--- config.mk ---
export PLATFORM = asap7
export DESIGN_NAME = adma_dm_dst_axis
export DESIGN_NICKNAME = d
export VERILOG_FILES = /design/src/rtl/adma_dm_dst_pkg.sv /design/src/rtl/adma_dm_dst_info_fifo.sv /design/src/rtl/adma_dm_dst_axis.sv
export SDC_FILE = /design/constraint.sdc
export NUM_CORES = 1
export LEC_CHECK = 0
export ABC_AREA = 0
export CAP_MARGIN = 20
export CORE_MARGIN = 1
export CORE_UTILIZATION = 35
export CORNER = TC
export CTS_CLUSTER_DIAMETER = 5
export DETAILED_ROUTE_END_ITERATION = 8
export DONT_BUFFER_PORTS = 1
export PLACE_DENSITY = 0.52
export SYNTH_ARGS = -nofsm -noshare
export SYNTH_HDL_FRONTEND = slang
export SYNTH_SLANG_ARGS = --single-unit
--- constraint.sdc ---
# times in ps, capacitances in fF
create_clock -name aclk -period 2330 [get_ports aclk]
set_input_delay 116.5 -clock aclk [delete_from_list [all_inputs] [get_ports aclk]]
set_output_delay 116.5 -clock aclk [all_outputs]
set_load 5 [all_outputs]
--- src/rtl/adma_dm_dst_pkg.sv ---
// adma_dm_dst_pkg
// Shared types for the AXI-Stream destination data mover:
//   - field widths of a transfer descriptor (ID / TID, beats-1 length, TDEST)
//   - FSM state encoding
//   - descriptor struct stored in the outstanding-descriptor queue
//   - last-beat helper used by the stream FSM
package adma_dm_dst_pkg;

  localparam int MST_ID_W    = 5;
  localparam int ATX_LEN_W   = 8;
  localparam int DST_TDEST_W = 2;

  typedef enum logic [1:0] {
    IDLE   = 2'd0,
    STREAM = 2'd1,
    DRAIN  = 2'd2,
    RESP   = 2'd3
  } dst_state_e;

  typedef struct packed {
    logic [MST_ID_W-1:0]    id;
    logic [ATX_LEN_W-1:0]   len;
    logic [DST_TDEST_W-1:0] tdest;
  } dst_desc_t;

  // Length is encoded as beats-1, so the beat whose index equals len is the last.
  function automatic logic desc_last_beat(input logic [ATX_LEN_W-1:0] cnt,
                                          input logic [ATX_LEN_W-1:0] len);
    return (cnt == len);
  endfunction

endpackage

--- src/rtl/adma_dm_dst_info_fifo.sv ---
// adma_dm_dst_info_fifo
// Synchronous FIFO of descriptor structs with first-word fall-through read.
// Ports:
//   clk, rst        clock, asynchronous active-high reset
//   push, push_data write request and descriptor (ignored when full)
//   pop             read request (ignored when empty)
//   pop_data        head of the queue, valid while !empty
//   full, empty     occupancy flags
// DEPTH must be a power of 2 and at least 2; pointers carry one extra wrap bit.
module adma_dm_dst_info_fifo
  import adma_dm_dst_pkg::*;
#(
  parameter int DEPTH = 4
) (
  input  logic      clk,
  input  logic      rst,
  input  logic      push,
  input  dst_desc_t push_data,
  input  logic      pop,
  output dst_desc_t pop_data,
  output logic      full,
  output logic      empty
);

  localparam int AW = $clog2(DEPTH);

  logic [AW:0] wr_ptr_q, wr_ptr_d;
  logic [AW:0] rd_ptr_q, rd_ptr_d;
  dst_desc_t   mem_q [DEPTH];
  logic        push_en_s;
  logic        pop_en_s;

  assign empty     = (wr_ptr_q == rd_ptr_q);
  assign full      = (wr_ptr_q[AW] != rd_ptr_q[AW]) &&
                     (wr_ptr_q[AW-1:0] == rd_ptr_q[AW-1:0]);
  assign push_en_s = push && !full;
  assign pop_en_s  = pop && !empty;
  assign pop_data  = mem_q[rd_ptr_q[AW-1:0]];

  // Pointer advance for accepted push / pop requests.
  always_comb begin
    wr_ptr_d = wr_ptr_q;
    rd_ptr_d = rd_ptr_q;
    if (push_en_s) begin
      wr_ptr_d = wr_ptr_q + (AW+1)'(1);
    end else begin
      wr_ptr_d = wr_ptr_q;
    end
    if (pop_en_s) begin
      rd_ptr_d = rd_ptr_q + (AW+1)'(1);
    end else begin
      rd_ptr_d = rd_ptr_q;
    end
  end

  // Pointer and storage registers.
  always_ff @(posedge clk or posedge rst) begin
    if (rst) begin
      wr_ptr_q <= '0;
      rd_ptr_q <= '0;
      for (int i = 0; i < DEPTH; i++) begin
        mem_q[i] <= '0;
      end
    end else begin
      wr_ptr_q <= wr_ptr_d;
      rd_ptr_q <= rd_ptr_d;
      if (push_en_s) begin
        mem_q[wr_ptr_q[AW-1:0]] <= push_data;
      end
    end
  end

endmodule

--- src/rtl/adma_dm_dst_axis.sv ---
// adma_dm_dst_axis
// Transmit end of the DMA stream path: turns queued descriptors plus their
// write-data beats into AXI-Stream packets (one per descriptor, TLAST on the
// final beat) and returns one completion ID per packet once its last beat has
// been accepted downstream.
// Ports:
//   aclk, areset                       clock, asynchronous active-high reset
//   atx_awid/awlen/tdest, vld, rdy     descriptor handshake (rdy = queue not full)
//   atx_wdata/wstrb, wdata_vld/rdy     data beat handshake
//   atx_done_id, done_vld, done_rdy    completion handshake
//   m_t*                               AXI-Stream master, single output register
// Build option: ADMA_DM_DST_TKEEP_EN drives TKEEP from the beat strobes
// (null bytes removed); otherwise TKEEP is all ones. TSTRB is always the strobes.
module adma_dm_dst_axis
  import adma_dm_dst_pkg::*;
#(
  parameter int DMA_CHN_NUM      = 4,
  parameter int ATX_DST_DATA_W   = 256,
  parameter int ATX_DST_BYTE_AMT = ATX_DST_DATA_W / 8,
  parameter int ATX_NUM_OSTD     = DMA_CHN_NUM
) (
  input  logic                        aclk,
  input  logic                        areset,
  input  logic [MST_ID_W-1:0]         atx_awid,
  input  logic [ATX_LEN_W-1:0]        atx_awlen,
  input  logic [DST_TDEST_W-1:0]      atx_tdest,
  input  logic                        atx_vld,
  output logic                        atx_rdy,
  input  logic [ATX_DST_DATA_W-1:0]   atx_wdata,
  input  logic [ATX_DST_BYTE_AMT-1:0] atx_wstrb,
  input  logic                        atx_wdata_vld,
  output logic                        atx_wdata_rdy,
  output logic [MST_ID_W-1:0]         atx_done_id,
  output logic                        atx_done_vld,
  input  logic                        atx_done_rdy,
  output logic [MST_ID_W-1:0]         m_tid_o,
  output logic [DST_TDEST_W-1:0]      m_tdest_o,
  output logic [ATX_DST_DATA_W-1:0]   m_tdata_o,
  output logic [ATX_DST_BYTE_AMT-1:0] m_tkeep_o,
  output logic [ATX_DST_BYTE_AMT-1:0] m_tstrb_o,
  output logic                        m_tlast_o,
  output logic                        m_tvalid_o,
  input  logic                        m_tready_i
);

  dst_state_e                  state_q, state_d;
  logic [ATX_LEN_W-1:0]        cnt_q, cnt_d;
  dst_desc_t                   cur_q, cur_d;
  logic                        m_tvalid_q, m_tvalid_d;
  logic                        m_tlast_q, m_tlast_d;
  logic [ATX_DST_DATA_W-1:0]   m_tdata_q, m_tdata_d;
  logic [ATX_DST_BYTE_AMT-1:0] m_tstrb_q, m_tstrb_d;
  logic [ATX_DST_BYTE_AMT-1:0] m_tkeep_q, m_tkeep_d;
  logic [MST_ID_W-1:0]         m_tid_q, m_tid_d;
  logic [DST_TDEST_W-1:0]      m_tdest_q, m_tdest_d;
  logic                        done_vld_q, done_vld_d;
  logic [MST_ID_W-1:0]         done_id_q, done_id_d;

  logic                        fifo_full_s;
  logic                        fifo_empty_s;
  logic                        fifo_pop_s;
  dst_desc_t                   fifo_head_s;
  dst_desc_t                   fifo_in_s;
  logic                        load_en_s;
  logic                        data_hs_s;
  logic [ATX_DST_BYTE_AMT-1:0] beat_keep_s;

  assign fifo_in_s = '{id: atx_awid, len: atx_awlen, tdest: atx_tdest};

  adma_dm_dst_info_fifo #(
    .DEPTH (ATX_NUM_OSTD)
  ) u_info_fifo (
    .clk       (aclk),
    .rst       (areset),
    .push      (atx_vld),
    .push_data (fifo_in_s),
    .pop       (fifo_pop_s),
    .pop_data  (fifo_head_s),
    .full      (fifo_full_s),
    .empty     (fifo_empty_s)
  );

`ifdef ADMA_DM_DST_TKEEP_EN
  assign beat_keep_s = atx_wstrb;
`else
  assign beat_keep_s = {ATX_DST_BYTE_AMT{1'b1}};
`endif

  // The output register may take a new beat when empty or being drained this cycle.
  assign load_en_s     = !m_tvalid_q || m_tready_i;
  assign atx_wdata_rdy = (state_q == STREAM) && load_en_s;
  assign data_hs_s     = atx_wdata_rdy && atx_wdata_vld;
  assign atx_rdy       = !fifo_full_s;

  // Next-state logic for the packet FSM, output register and completion.
  always_comb begin
    state_d    = state_q;
    cnt_d      = cnt_q;
    cur_d      = cur_q;
    m_tvalid_d = m_tvalid_q;
    m_tlast_d  = m_tlast_q;
    m_tdata_d  = m_tdata_q;
    m_tstrb_d  = m_tstrb_q;
    m_tkeep_d  = m_tkeep_q;
    m_tid_d    = m_tid_q;
    m_tdest_d  = m_tdest_q;
    done_vld_d = done_vld_q;
    done_id_d  = done_id_q;
    fifo_pop_s = 1'b0;

    if (load_en_s) begin
      m_tvalid_d = data_hs_s;
      if (data_hs_s) begin
        m_tdata_d = atx_wdata;
        m_tstrb_d = atx_wstrb;
        m_tkeep_d = beat_keep_s;
        m_tid_d   = cur_q.id;
        m_tdest_d = cur_q.tdest;
        m_tlast_d = desc_last_beat(cnt_q, cur_q.len);
      end else begin
        m_tlast_d = m_tlast_q;
      end
    end else begin
      m_tvalid_d = m_tvalid_q;
    end

    case (state_q)
      IDLE: begin
        if (!fifo_empty_s) begin
          fifo_pop_s = 1'b1;
          cur_d      = fifo_head_s;
          cnt_d      = '0;
          state_d    = STREAM;
        end else begin
          state_d = IDLE;
        end
      end
      STREAM: begin
        if (data_hs_s) begin
          // Counter stops at len, so a maximum-length packet never wraps.
          if (desc_last_beat(cnt_q, cur_q.len)) begin
            state_d = DRAIN;
          end else begin
            cnt_d = cnt_q + ATX_LEN_W'(1);
          end
        end else begin
          state_d = STREAM;
        end
      end
      DRAIN: begin
        if (m_tvalid_q && m_tready_i && m_tlast_q) begin
          done_vld_d = 1'b1;
          done_id_d  = cur_q.id;
          state_d    = RESP;
        end else begin
          state_d = DRAIN;
        end
      end
      RESP: begin
        if (atx_done_rdy) begin
          done_vld_d = 1'b0;
          state_d    = IDLE;
        end else begin
          state_d = RESP;
        end
      end
      default: begin
        state_d = IDLE;
      end
    endcase
  end

  // State, counter, current descriptor, stream and completion registers.
  always_ff @(posedge aclk or posedge areset) begin
    if (areset) begin
      state_q    <= IDLE;
      cnt_q      <= '0;
      cur_q      <= '0;
      m_tvalid_q <= 1'b0;
      m_tlast_q  <= 1'b0;
      m_tdata_q  <= '0;
      m_tstrb_q  <= '0;
      m_tkeep_q  <= '0;
      m_tid_q    <= '0;
      m_tdest_q  <= '0;
      done_vld_q <= 1'b0;
      done_id_q  <= '0;
    end else begin
      state_q    <= state_d;
      cnt_q      <= cnt_d;
      cur_q      <= cur_d;
      m_tvalid_q <= m_tvalid_d;
      m_tlast_q  <= m_tlast_d;
      m_tdata_q  <= m_tdata_d;
      m_tstrb_q  <= m_tstrb_d;
      m_tkeep_q  <= m_tkeep_d;
      m_tid_q    <= m_tid_d;
      m_tdest_q  <= m_tdest_d;
      done_vld_q <= done_vld_d;
      done_id_q  <= done_id_d;
    end
  end

  assign m_tvalid_o   = m_tvalid_q;
  assign m_tlast_o    = m_tlast_q;
  assign m_tdata_o    = m_tdata_q;
  assign m_tstrb_o    = m_tstrb_q;
  assign m_tkeep_o    = m_tkeep_q;
  assign m_tid_o      = m_tid_q;
  assign m_tdest_o    = m_tdest_q;
  assign atx_done_vld = done_vld_q;
  assign atx_done_id  = done_id_q;

endmodule

==> summary.md, run 1 <==
| Metric | Value |
|---|---|
| Diode count | `0` |
| Post-DP Area | `279 um^2` |
| Drt total wl | `6410 um` |
| Fin crit share | `31.2%` |
| H-tree depth | `3` |
| Largest family of logic cells by synthesized area | `compound AO/OA/AOI/OAI gates` |
| Vias per cell | `6.80` |
| Clk slew on worst S/H paths | `10 ps` |
| Ys flop type | `DFFASRHQNx1` |
| Hold crit path type | `in -> async` |
| Resized Gates After CTS | `0` |
| RSZ-0062 raised after global routing | `false` |
| Lkg Pwr | `210 nW` |
| Critical Path RT | `2403 ps` |
| XOR/XNOR share of the synthesized area | `0.974%` |
| Simple-Gate Fraction of Synth Area | `14.2%` |
| Cell count after synthesis | `1764` |
| Fillers | `3671` |
| Setup CP Type | `reg -> reg` |
| I/O pin cnt | `646` |
| Crit path max fanout | `123` |
| Starting Density | `35.5%` |
| Failing checks | `slew limit` |
| Pins Over Slew Limit | `30` |
| Worst skew pair latency | `96 ps` |
| Via count | `16600` |
| Hold_buf cts | `0` |
| Commonest non-fill, non-tap cells in the layout | `395 x DFFASRHQNx1, 395 x TIEHIx1, 370 x NAND2x1` |
| Layout area overhead | `16.5%` |
| Placed cell count | `2306` |
| CTS tree | `done` |
| Crit-path slowest cell | `BUFx3` |
| DP Worst Slack | `1705 ps` |
| Avg Inst Size Synth | `0.151 um^2` |
| F_max | `1.38 GHz` |
| GR Overflow Total | `0` |
| CP peak stage delay | `131 ps` |
| Adder and majority gate portion of the synthesized area | `0%` |
| Tot GR Track Use | `8.46%` |
| Die area | `876 um^2` |
| Hold Slack | `11.3 ps` |
| DR DRC count | `0` |
| Yosys cell types | `29` |
| Register bit total from synthesis | `395` |
| Setup TNS | `0 ps` |
| Layout Nets | `2438` |
| Vias in the first global route | `14800` |
| Design Area, Final | `310 um^2` |
| Die X | `29.6 um` |
| Compound-Gate Fraction of Synth Area | `17.4%` |
| CTS Root Cell | `BUFx8` |
| Sequential area share after synthesis | `56.2%` |
| Port buffer count | `0` |
| WP depth | `7` |
| Num rows | `101` |
| Largest net degree at the start of global routing | `124` |
| Fin cells | `2440` |
| Critical path cell sequence | `INVx2 > OR4x2 > BUFx6f > BUFx6f > BUFx3 > NAND2x1 > OA21x2` |
| Delay-heaviest family, CP | `buffers and inverters` |
| CP endpoint kind | `flip-flop` |
| Routed WL per cell | `2.63 um` |
| CTS buffer count | `70` |
| Clk_skew | `9.69 ps` |
| P per Cell Area | `4070 nW/um^2` |
| Core area | `751 um^2` |
| Worst Max-Slew Pin Slew | `328 ps` |
| GPL Wtd Cong | `0.583` |
| Top cell by count, worst path | `BUFx6f` |
| Buffers and inverters on the worst path | `4` |
| PnR worst setup slack | `1604 ps` |
| R2R cell count | `7` |
| Pre-antenna DRT Iters | `4` |
| VDD IR max | `0.00136 V` |
| Final setup viols | `0` |
| Placed wire-length estimate | `4640 um` |
| CP Launch Type | `flip-flop` |
| Final hold viol count | `0` |
| Clk buf depth | `3` |
| DR iter-0 viols | `307` |
| Final Critical Period | `726 ps` |
| Post-route ant nets | `0` |
| Die height | `29.6 um` |
| Share of cells above drive strength 1 | `26.8%` |
| # Post-CTS Setup Buffers | `0` |
| Post-synth ARST share | `100%` |
| Global-route wire length before repair | `9150 um` |
| Slew HR | `-2.63%` |
| CTS Sinks | `395` |
| Max-cap violations | `0` |
| Mapped cell area | `266 um^2` |
| Ys Warns | `1` |
| Worst Path Arrival | `798 ps` |
| Status | `finished, violations left` |
## metrics by stage
step,total power (W),util (%)
floorplan,0.000896,-
global placement,0.000911,37.1
detailed placement,0.000914,37.1
CTS,0.00127,41.1
global route,0.00130,41.3
finish,0.00126,41.3
## power by group
group	switching [W]	internal [W]
Sequential	0.0000737	0.000350
Clock	0.000118	0.000232
Combinational	0.000303	0.000185
## metal layers
layer / track usage (%) / wire length, um
M7: 0 / 0
M6: 0 / 0
M5: 5.07 / 666
M4: 6.48 / 1110
M3: 13.4 / 2410
M2: 17.9 / 2220
## path summary, 6_finish.rpt
| check | to | slack [ps] | start |
|---|---|---|---|
| worst max-delay path | m_tdata_o[61]$_DFFE_PP0P_ | 1604 | state_q[1]$_DFFE_PP0P_ |
| worst min-delay path | m_tdata_o[123]$_DFFE_PP0P_ | 11 | areset |
| worst max register to register | m_tdata_o[61]$_DFFE_PP0P_ | 1604 | state_q[1]$_DFFE_PP0P_ |
| worst min register to register | m_tdest_o[0]$_DFFE_PP0P_ | 56 | cur_q[0]$_DFFE_PP0P_ |
| max in group asynchronous | m_tdata_o[193]$_DFFE_PP0P_ | 2070 | areset |
| min in group aclk | m_tdata_o[153]$_DFFE_PP0P_ | 25 | atx_wdata[153] |
## sequential cells by signal, summed over array words and instances, names as in the netlist
signal	flops
m_tdata_o	256
u_info_fifo.mem_q	60
m_tstrb_o	32
cur_q	15
cnt_q	8
atx_done_id	5
m_tid_o	5
u_info_fifo.rd_ptr_q	3
u_info_fifo.wr_ptr_q	3
m_tdest_o	2
state_q	2
atx_done_vld	1
m_tkeep_o	1
m_tlast_o	1
m_tvalid_o	1
## Yosys cell counts (5+ instances only)
| cell | n | area [um^2] |
|---|---|---|
| AOI21x1 | 25 | 2.92 |
| OR3x1 | 7 | 0.612 |
| AND2x2 | 29 | 2.54 |
| INVx1 | 354 | 15.5 |
| OA21x2 | 353 | 36.0 |
| BUFx3 | 39 | 3.41 |
| AO21x1 | 24 | 2.10 |
| XNOR2x2 | 10 | 1.60 |
| OA211x2 | 32 | 3.73 |
| DFFASRHQNx1 | 395 | 150 |
| AND3x1 | 9 | 0.787 |
| NAND2x1 | 370 | 32.4 |
| BUFx6f | 9 | 1.31 |
| OR4x1 | 5 | 0.510 |
| BUFx12f | 22 | 5.77 |
| BUFx2 | 52 | 3.79 |
## kinds of logic after synthesis
family,Yosys count
buffers and inverters,477
other,1
and+or+nand+nor,431
AOI/OAI and AO/OA,444
xor gates and xnor gates,16
DFF,395
## area by class of cell
type,instances,area (um^2),area share (%)
clock buffer,90,24.9,8.02
tie,395,17.3,5.57
sequential,395,150,48.3
inverter,355,15.6,5.04
timing repair buffer,21,3.59,1.16
clock inverter,40,5.00,1.61
multi-input combinational,891,86.8,28.0
tap,253,7.38,2.38
No activity file was read; power rests on OpenSTA's default activity.
==> inputs of run 2 (changes only) <==
--- a/config.mk
+++ b/config.mk
@@ -5,7 +5,7 @@
 export SDC_FILE = /design/constraint.sdc
 export NUM_CORES = 1
 export LEC_CHECK = 0
-export ABC_AREA = 0
+export ABC_AREA = 1
 export CAP_MARGIN = 20
 export CORE_MARGIN = 1
 export CORE_UTILIZATION = 35
==> constraint.sdc (replaced) <==
# times in ps, capacitances in fF
create_clock -name aclk -period 700 [get_ports aclk]
set_input_delay 35 -clock aclk [delete_from_list [all_inputs] [get_ports aclk]]
set_output_delay 35 -clock aclk [all_outputs]
set_load 5 [all_outputs]
==> run 2 against run 1 <==
  * Final cell count is 48% higher
  * The flow still finishes with violations (slew limit)
  * Power rose to 3.6 times the previous value
  * Fmax increased by 26%
  * Non-clock buffer count increased by 1104
==> summary.md, run 2 <==
| Metric | Value |
|---|---|
| Status | `finished, violations left` |
| Failing checks | `slew limit` |
| CP endpoint kind | `flip-flop` |
| Clk_skew | `13.7 ps` |
| Critical path cell sequence | `INVx2 > NAND2x2 > NOR2x2 > BUFx3 > BUFx10 > BUFx24 > AND3x1 > BUFx2 > BUFx2 > AO21x1 > BUFx2` |
| Drt total wl | `8350 um` |
| Core area | `764 um^2` |
| Routed WL per cell | `2.31 um` |
| Yosys cell types | `29` |
| RSZ-0062 raised after global routing | `false` |
| GPL Wtd Cong | `0.582` |
| Clk slew on worst S/H paths | `10 ps` |
| Mapped cell area | `270 um^2` |
| Largest register FFs | `256` |
| # Post-CTS Setup Buffers | `0` |
| Delay-heaviest family, CP | `buffers and inverters` |
| Commonest non-fill, non-tap cell in the layout | `BUFx2` |
| Layout Nets | `3618` |
| Worst Path Arrival | `649 ps` |
| Lkg Pwr | `290 nW` |
| Hold path cells | `5` |
| Vias per cell | `6.57` |
| Clk buf depth | `3` |
| Critical Path RT | `775 ps` |
| Buffers and inverters on the worst path | `7` |
| Crit-path slowest cell | `DFFASRHQNx1` |
| I/O pin cnt | `646` |
| Final Critical Period | `574 ps` |
| DR DRC count | `0` |
| Top-count cell post-synth | `DFFASRHQNx1` |
| Routed M3 length | `4020 um` |
| Post-synth ARST share | `100%` |
| Share of cells above drive strength 1 | `39.3%` |
| Hold_buf cts | `505` |
| DR iter-0 viols | `670` |
| VDD IR max | `0.00449 V` |
| GR Overflow Total | `0` |
| F_max | `1.74 GHz` |
| Worst skew pair latency | `102 ps` |
| Die area | `887 um^2` |
| H-tree depth | `3` |
| Num rows | `102` |
| Hold Slack | `3.91 ps` |
| Via count | `23800` |
| Avg Inst Size Synth | `0.143 um^2` |
| Die height | `29.8 um` |
| M4 WL | `1140 um` |
| Die X | `29.8 um` |
| M4 Use GR | `5.16%` |
| Slew HR | `-24.2%` |
| Global-route wire length before repair | `11400 um` |
| Setup CP Type | `reg -> reg` |
| Ranking of synthesized cells by area | `DFFASRHQNx1 55%, AO21x1 12%, AND3x1 9.4%, INVx1 5.5%, BUFx2 3.4%` |
| Crit path max fanout | `99` |
| Layout area overhead | `46.7%` |
| Tot GR Track Use | `10.2%` |
| WP depth | `11` |
| Tot Pwr | `0.00456 W` |
| Sequential area share after synthesis | `55.4%` |
| Top cell by count, worst path | `BUFx2` |
| Final hold viol count | `0` |
| Post-route ant nets | `0` |
| DP Worst Slack | `162 ps` |
| Placed wire-length estimate | `5050 um` |
| Port buffer count | `0` |
| Post-synth top area cell | `DFFASRHQNx1` |
| Worst Max-Slew Pin Slew | `397 ps` |
| Grt peak-use layer | `M2` |
| CP peak stage delay | `72 ps` |
| Hold crit path type | `in -> reg` |
| CP Launch Type | `flip-flop` |
| M3 Usage GRT | `19.6%` |
| P per Cell Area | `11500 nW/um^2` |
| Register bit total from synthesis | `395` |
| Largest net degree at the start of global routing | `182` |
| PnR worst setup slack | `126 ps` |
| Ys Warns | `1` |
| Ys flop type | `DFFASRHQNx1` |
| Setup TNS | `0 ps` |
| Vias in the first global route | `18800` |
| Commonest non-fill, non-tap cells in the layout | `1114 x BUFx2, 395 x DFFASRHQNx1, 395 x TIEHIx1` |
| Max-cap violations | `0` |
| Pins Over Slew Limit | `75` |
| Cell count after synthesis | `1883` |
| Fillers | `3575` |
| CTS Root Cell | `BUFx8` |
| Pre-antenna DRT Iters | `4` |
| R2R cell count | `11` |
| Starting Density | `35.3%` |
| CTS tree | `done` |
| CTS Sinks | `395` |
| M2 Use GR | `20.9%` |
| M2 wire length | `2640 um` |
| Diode count | `0` |
| CTS buffer count | `70` |
| Fin crit share | `82.0%` |
| Yosys top cell area share | `55.4%` |
| Final setup viols | `0` |
| Top cells by count, synth | `395 x DFFASRHQNx1, 375 x AO21x1, 339 x INVx1` |
-- run 2: metrics by stage --
stage                     std cells  utilization [%]  instance area (um^2)
after floorplan                2277                -                   287
after global placement         2383             37.1                   284
after detailed placement       2383             37.1                   284
after CTS                      3017             46.0                   352
after global routing           3622             51.9                   396
final                          3622             51.9                   396
-- run 2: worst paths after layout --
kind,slack [ps],start,to
worst max-delay path,126,state_q[0]$_DFFE_PP0P_,m_tdata_o[161]$_DFFE_PP0P_
worst min-delay path,4,atx_wdata[83],m_tdata_o[83]$_DFFE_PP0P_
worst max register to register,126,state_q[0]$_DFFE_PP0P_,m_tdata_o[161]$_DFFE_PP0P_
worst min register to register,65,m_tkeep_o[0]$_DFFE_PP0P_,m_tkeep_o[0]$_DFFE_PP0P_
max in group asynchronous,551,areset,m_tdata_o[147]$_DFFE_PP0P_
min in group asynchronous,9,areset,cnt_q[7]$_DFFE_PP0P_
-- run 2: area by class of cell --
type,count,area (um^2),area share (%)
tie,395,17.3,4.36
timing repair buffer,1125,83.7,21.1
sequential,395,150,37.8
multi-input combinational,980,91.9,23.2
tap,256,7.46,1.88
clock inverter,42,7.29,1.84
clock buffer,87,23.8,6.00
inverter,342,15.2,3.83
-- run 2: where the power goes --
group          switching (W)  internal, W
Combinational        0.00132     0.000829
Sequential          0.000136      0.00111
Clock               0.000419     0.000751
Total                0.00187      0.00269
-- run 2: kinds of logic after synthesis --
logic type                count (synthesis)  synth area share, %
other                                     1               0.0162
xor gates and xnor gates                 16                0.961
AOI/OAI and AO/OA                       447                 15.2
buffers and inverters                   507                 10.5
and+or+nand+nor                         517                 17.8
DFF                                     395                 55.4
-- run 2: worst register-to-register path, stage delays in order (launching register included) --
cell and delay, ps:
DFFASRHQNx1 72, INVx2 20, NAND2x2 27, NOR2x2 24
BUFx3 64, BUFx10 54, BUFx24 95, AND3x1 124
BUFx2 19, BUFx2 16, AO21x1 16, BUFx2 20
-- run 2: metal layers --
| metal | vias to the layer above | part of all wire, % |
|---|---|---|
| M7 | - | 0 |
| M5 | 2 | 6.6 |
| M6 | 0 | 0 |
| M3 | 2197 | 48 |
| M1 | 8478 | - |
| M4 | 548 | 14 |
| M2 | 12600 | 32 |
==> inputs of run 3 (changes only) <==
==> constraint.sdc (replaced) <==
# times in ps, capacitances in fF
create_clock -name aclk -period 580 [get_ports aclk]
set_input_delay 29 -clock aclk [delete_from_list [all_inputs] [get_ports aclk]]
set_output_delay 29 -clock aclk [all_outputs]
set_load 5 [all_outputs]
==> run 3 against run 2 <==
  * The run ends with hold timing, slew limit unresolved
  * Final cell count unchanged
  * Non-clock buffer count is 3 higher
  * Routed wire length up 1.5%
  * Die area unchanged
  * Power rose by 20%
==> summary.md, run 3 (synthesis gave the netlist of run 2 again) <==
| Metric | Value |
|---|---|
| I/O pin cnt | `646` |
| Commonest non-fill, non-tap cells in the layout | `1114 x BUFx2, 395 x DFFASRHQNx1, 395 x TIEHIx1` |
| Failing checks | `hold timing, slew limit` |
| Worst skew pair latency | `102 ps` |
| Crit path max fanout | `127` |
| Lkg Pwr | `290 nW` |
| Clk buf depth | `3` |
| Global-route wire length before repair | `11500 um` |
| Final hold viol count | `85` |
| Vias in the first global route | `18900` |
| WP depth | `6` |
| CP peak stage delay | `77 ps` |
| Clk_skew | `12.7 ps` |
| Layout Utilization | `51.8%` |
| Diode count | `0` |
| Setup TNS | `0 ps` |
| CTS Root Cell | `BUFx8` |
| Max-cap violations | `0` |
| RR Endpoint | `m_tstrb_o[27]$_DFFE_PP0P_` |
| Num rows | `102` |
| Tot GR Track Use | `10.3%` |
| Slew HR | `-28.9%` |
| Die area | `887 um^2` |
| Reg2Reg Launch Point | `state_q[1]$_DFFE_PP0P_` |
| Core area | `764 um^2` |
| RSZ-0062 raised after global routing | `false` |
| Setup CP Type | `reg -> reg` |
| CP endpoint | `m_tstrb_o[27]$_DFFE_PP0P_` |
| Critical path cell sequence | `NAND2x2 > NOR2x2 > NAND2x2 > BUFx10 > AO21x1 > BUFx2` |
| Die height | `29.8 um` |
| CP endpoint kind | `flip-flop` |
| Hold Slack | `-5.09 ps` |
| Port buffer count | `0` |
| Pre-antenna DRT Iters | `4` |
| CP startpoint | `state_q[1]$_DFFE_PP0P_` |
| Critical Path RT | `654 ps` |
| DR DRC count | `0` |
| Buffers and inverters on the worst path | `2` |
| Post-route ant nets | `0` |
| Fin crit share | `86.8%` |
| Largest register FFs | `256` |
| CP Launch Type | `flip-flop` |
| Largest net degree at the start of global routing | `182` |
| Starting Density | `35.3%` |
| Hold_buf cts | `505` |
| F_max | `1.99 GHz` |
| VDD IR max | `0.00529 V` |
| DR iter-0 viols | `771` |
| Sequential Area | `150 um^2` |
| Worst Path Arrival | `577 ps` |
| M4 WL | `1220 um` |
| H-tree depth | `3` |
| Layout area overhead | `46.7%` |
| Design Area, Final | `396 um^2` |
| CTS Sinks | `395` |
| GPL Wtd Cong | `0.592` |
| Layout Nets | `3620` |
| CTS tree | `done` |
| GR Overflow Total | `0` |
| CTS buffer count | `69` |
| Multi-input logic area | `91.9 um^2` |
| Delay-heaviest family, CP | `simple AND/OR/NAND/NOR gates` |
| Commonest non-fill, non-tap cell in the layout | `BUFx2` |
| Share of cells above drive strength 1 | `39.3%` |
| Crit-path slowest cell | `DFFASRHQNx1` |
| M2 wire length | `2580 um` |
| Routed WL per cell | `2.34 um` |
| Worst Max-Slew Pin Slew | `413 ps` |
| Status | `finished, violations left` |
| P per Cell Area | `13900 nW/um^2` |
| R2r setup slk | `77 ps` |
| Pins Over Slew Limit | `103` |
| Final Critical Period | `503 ps` |
| Hold crit path type | `in -> reg` |
| Routed M3 length | `4030 um` |
| Final setup viols | `0` |
| Placed wire-length estimate | `5090 um` |
| Drt total wl | `8480 um` |
| # Post-CTS Setup Buffers | `0` |
| R2R cell count | `6` |
| Fillers | `3607` |
| Clk slew on worst S/H paths | `11 ps` |
| Top cell by count, worst path | `NAND2x2` |
| Via count | `23900` |
| Post-DP Area | `284 um^2` |
| Die X | `29.8 um` |
| Vias per cell | `6.61` |
==> run 3: cell count changes in the layout (fill, tap and decap cells not counted), sizes merged <==
cell / change
BUF: +3
CKINVDC: -1
INV: -2
==> run 3: cell type report <==
class | instances | area share, %
timing repair buffer | 1128 | 21.2
tap | 256 | 1.88
sequential | 395 | 37.8
clock inverter | 39 | 1.80
tie | 395 | 4.36
clock buffer | 87 | 5.92
inverter | 342 | 3.83
multi-input combinational | 980 | 23.2
==> run 3: worst min-delay path, cell delays in order <==
cell    delay [ps]
BUFx2           15
AND3x1          14
BUFx2           17
AO21x1          17
BUFx2           18
==> run 3: how the worst min path moves through the flow <==
stage                                                  end  cells past startpoint            from  slack [ps]
after global routing            m_tdata_o[170]$_DFFE_PP0P_                      5  atx_wdata[170]         -10
after CTS                       m_tdata_o[109]$_DFFE_PP0P_                      2  atx_wdata[109]         -61
after detailed placement        m_tdata_o[105]$_DFFE_PP0P_                      1          areset          36
after floorplan           u_info_fifo.mem_q[0]$_DFFE_PP0P_                      2    atx_tdest[0]          40
final                            m_tdata_o[23]$_DFFE_PP0P_                      5   atx_wdata[23]          -5
after global placement           m_tdata_o[63]$_DFFE_PP0P_                      1          areset          38
==> run 3: through the flow <==
step / instances / power [W] / worst slack, ps / hold WS [ps]
2_1_floorplan: 2277 / 0.00336 / 8.94 / 39.9
3_3_place_gp: 2386 / 0.00352 / 161 / 38.2
3_5_place_dp: 2386 / 0.00353 / 150 / 36.0
4_1_cts: 3017 / 0.00521 / 138 / -61.2
5_1_grt: 3622 / 0.00566 / 68.0 / -10.1
6_report: 3622 / 0.00549 / 76.8 / -5.09
==> run 3: report_power, final <==
part           total [W]  switching (W)  internal, W
sequential       0.00150       0.000162      0.00134
combinational    0.00260        0.00159      0.00100
clock            0.00140       0.000503     0.000893
==> run 3: metal layers <==
metal  global-route usage [%]  share of wire, %  vias up
M1                          -                 -     8481
M2                       21.0                30    12700
M3                       19.4                48     2217
M4                       5.34                14      568
M5                       5.26               7.6        4
M6                          0                 0        2
M7                     0.0562             0.012        -
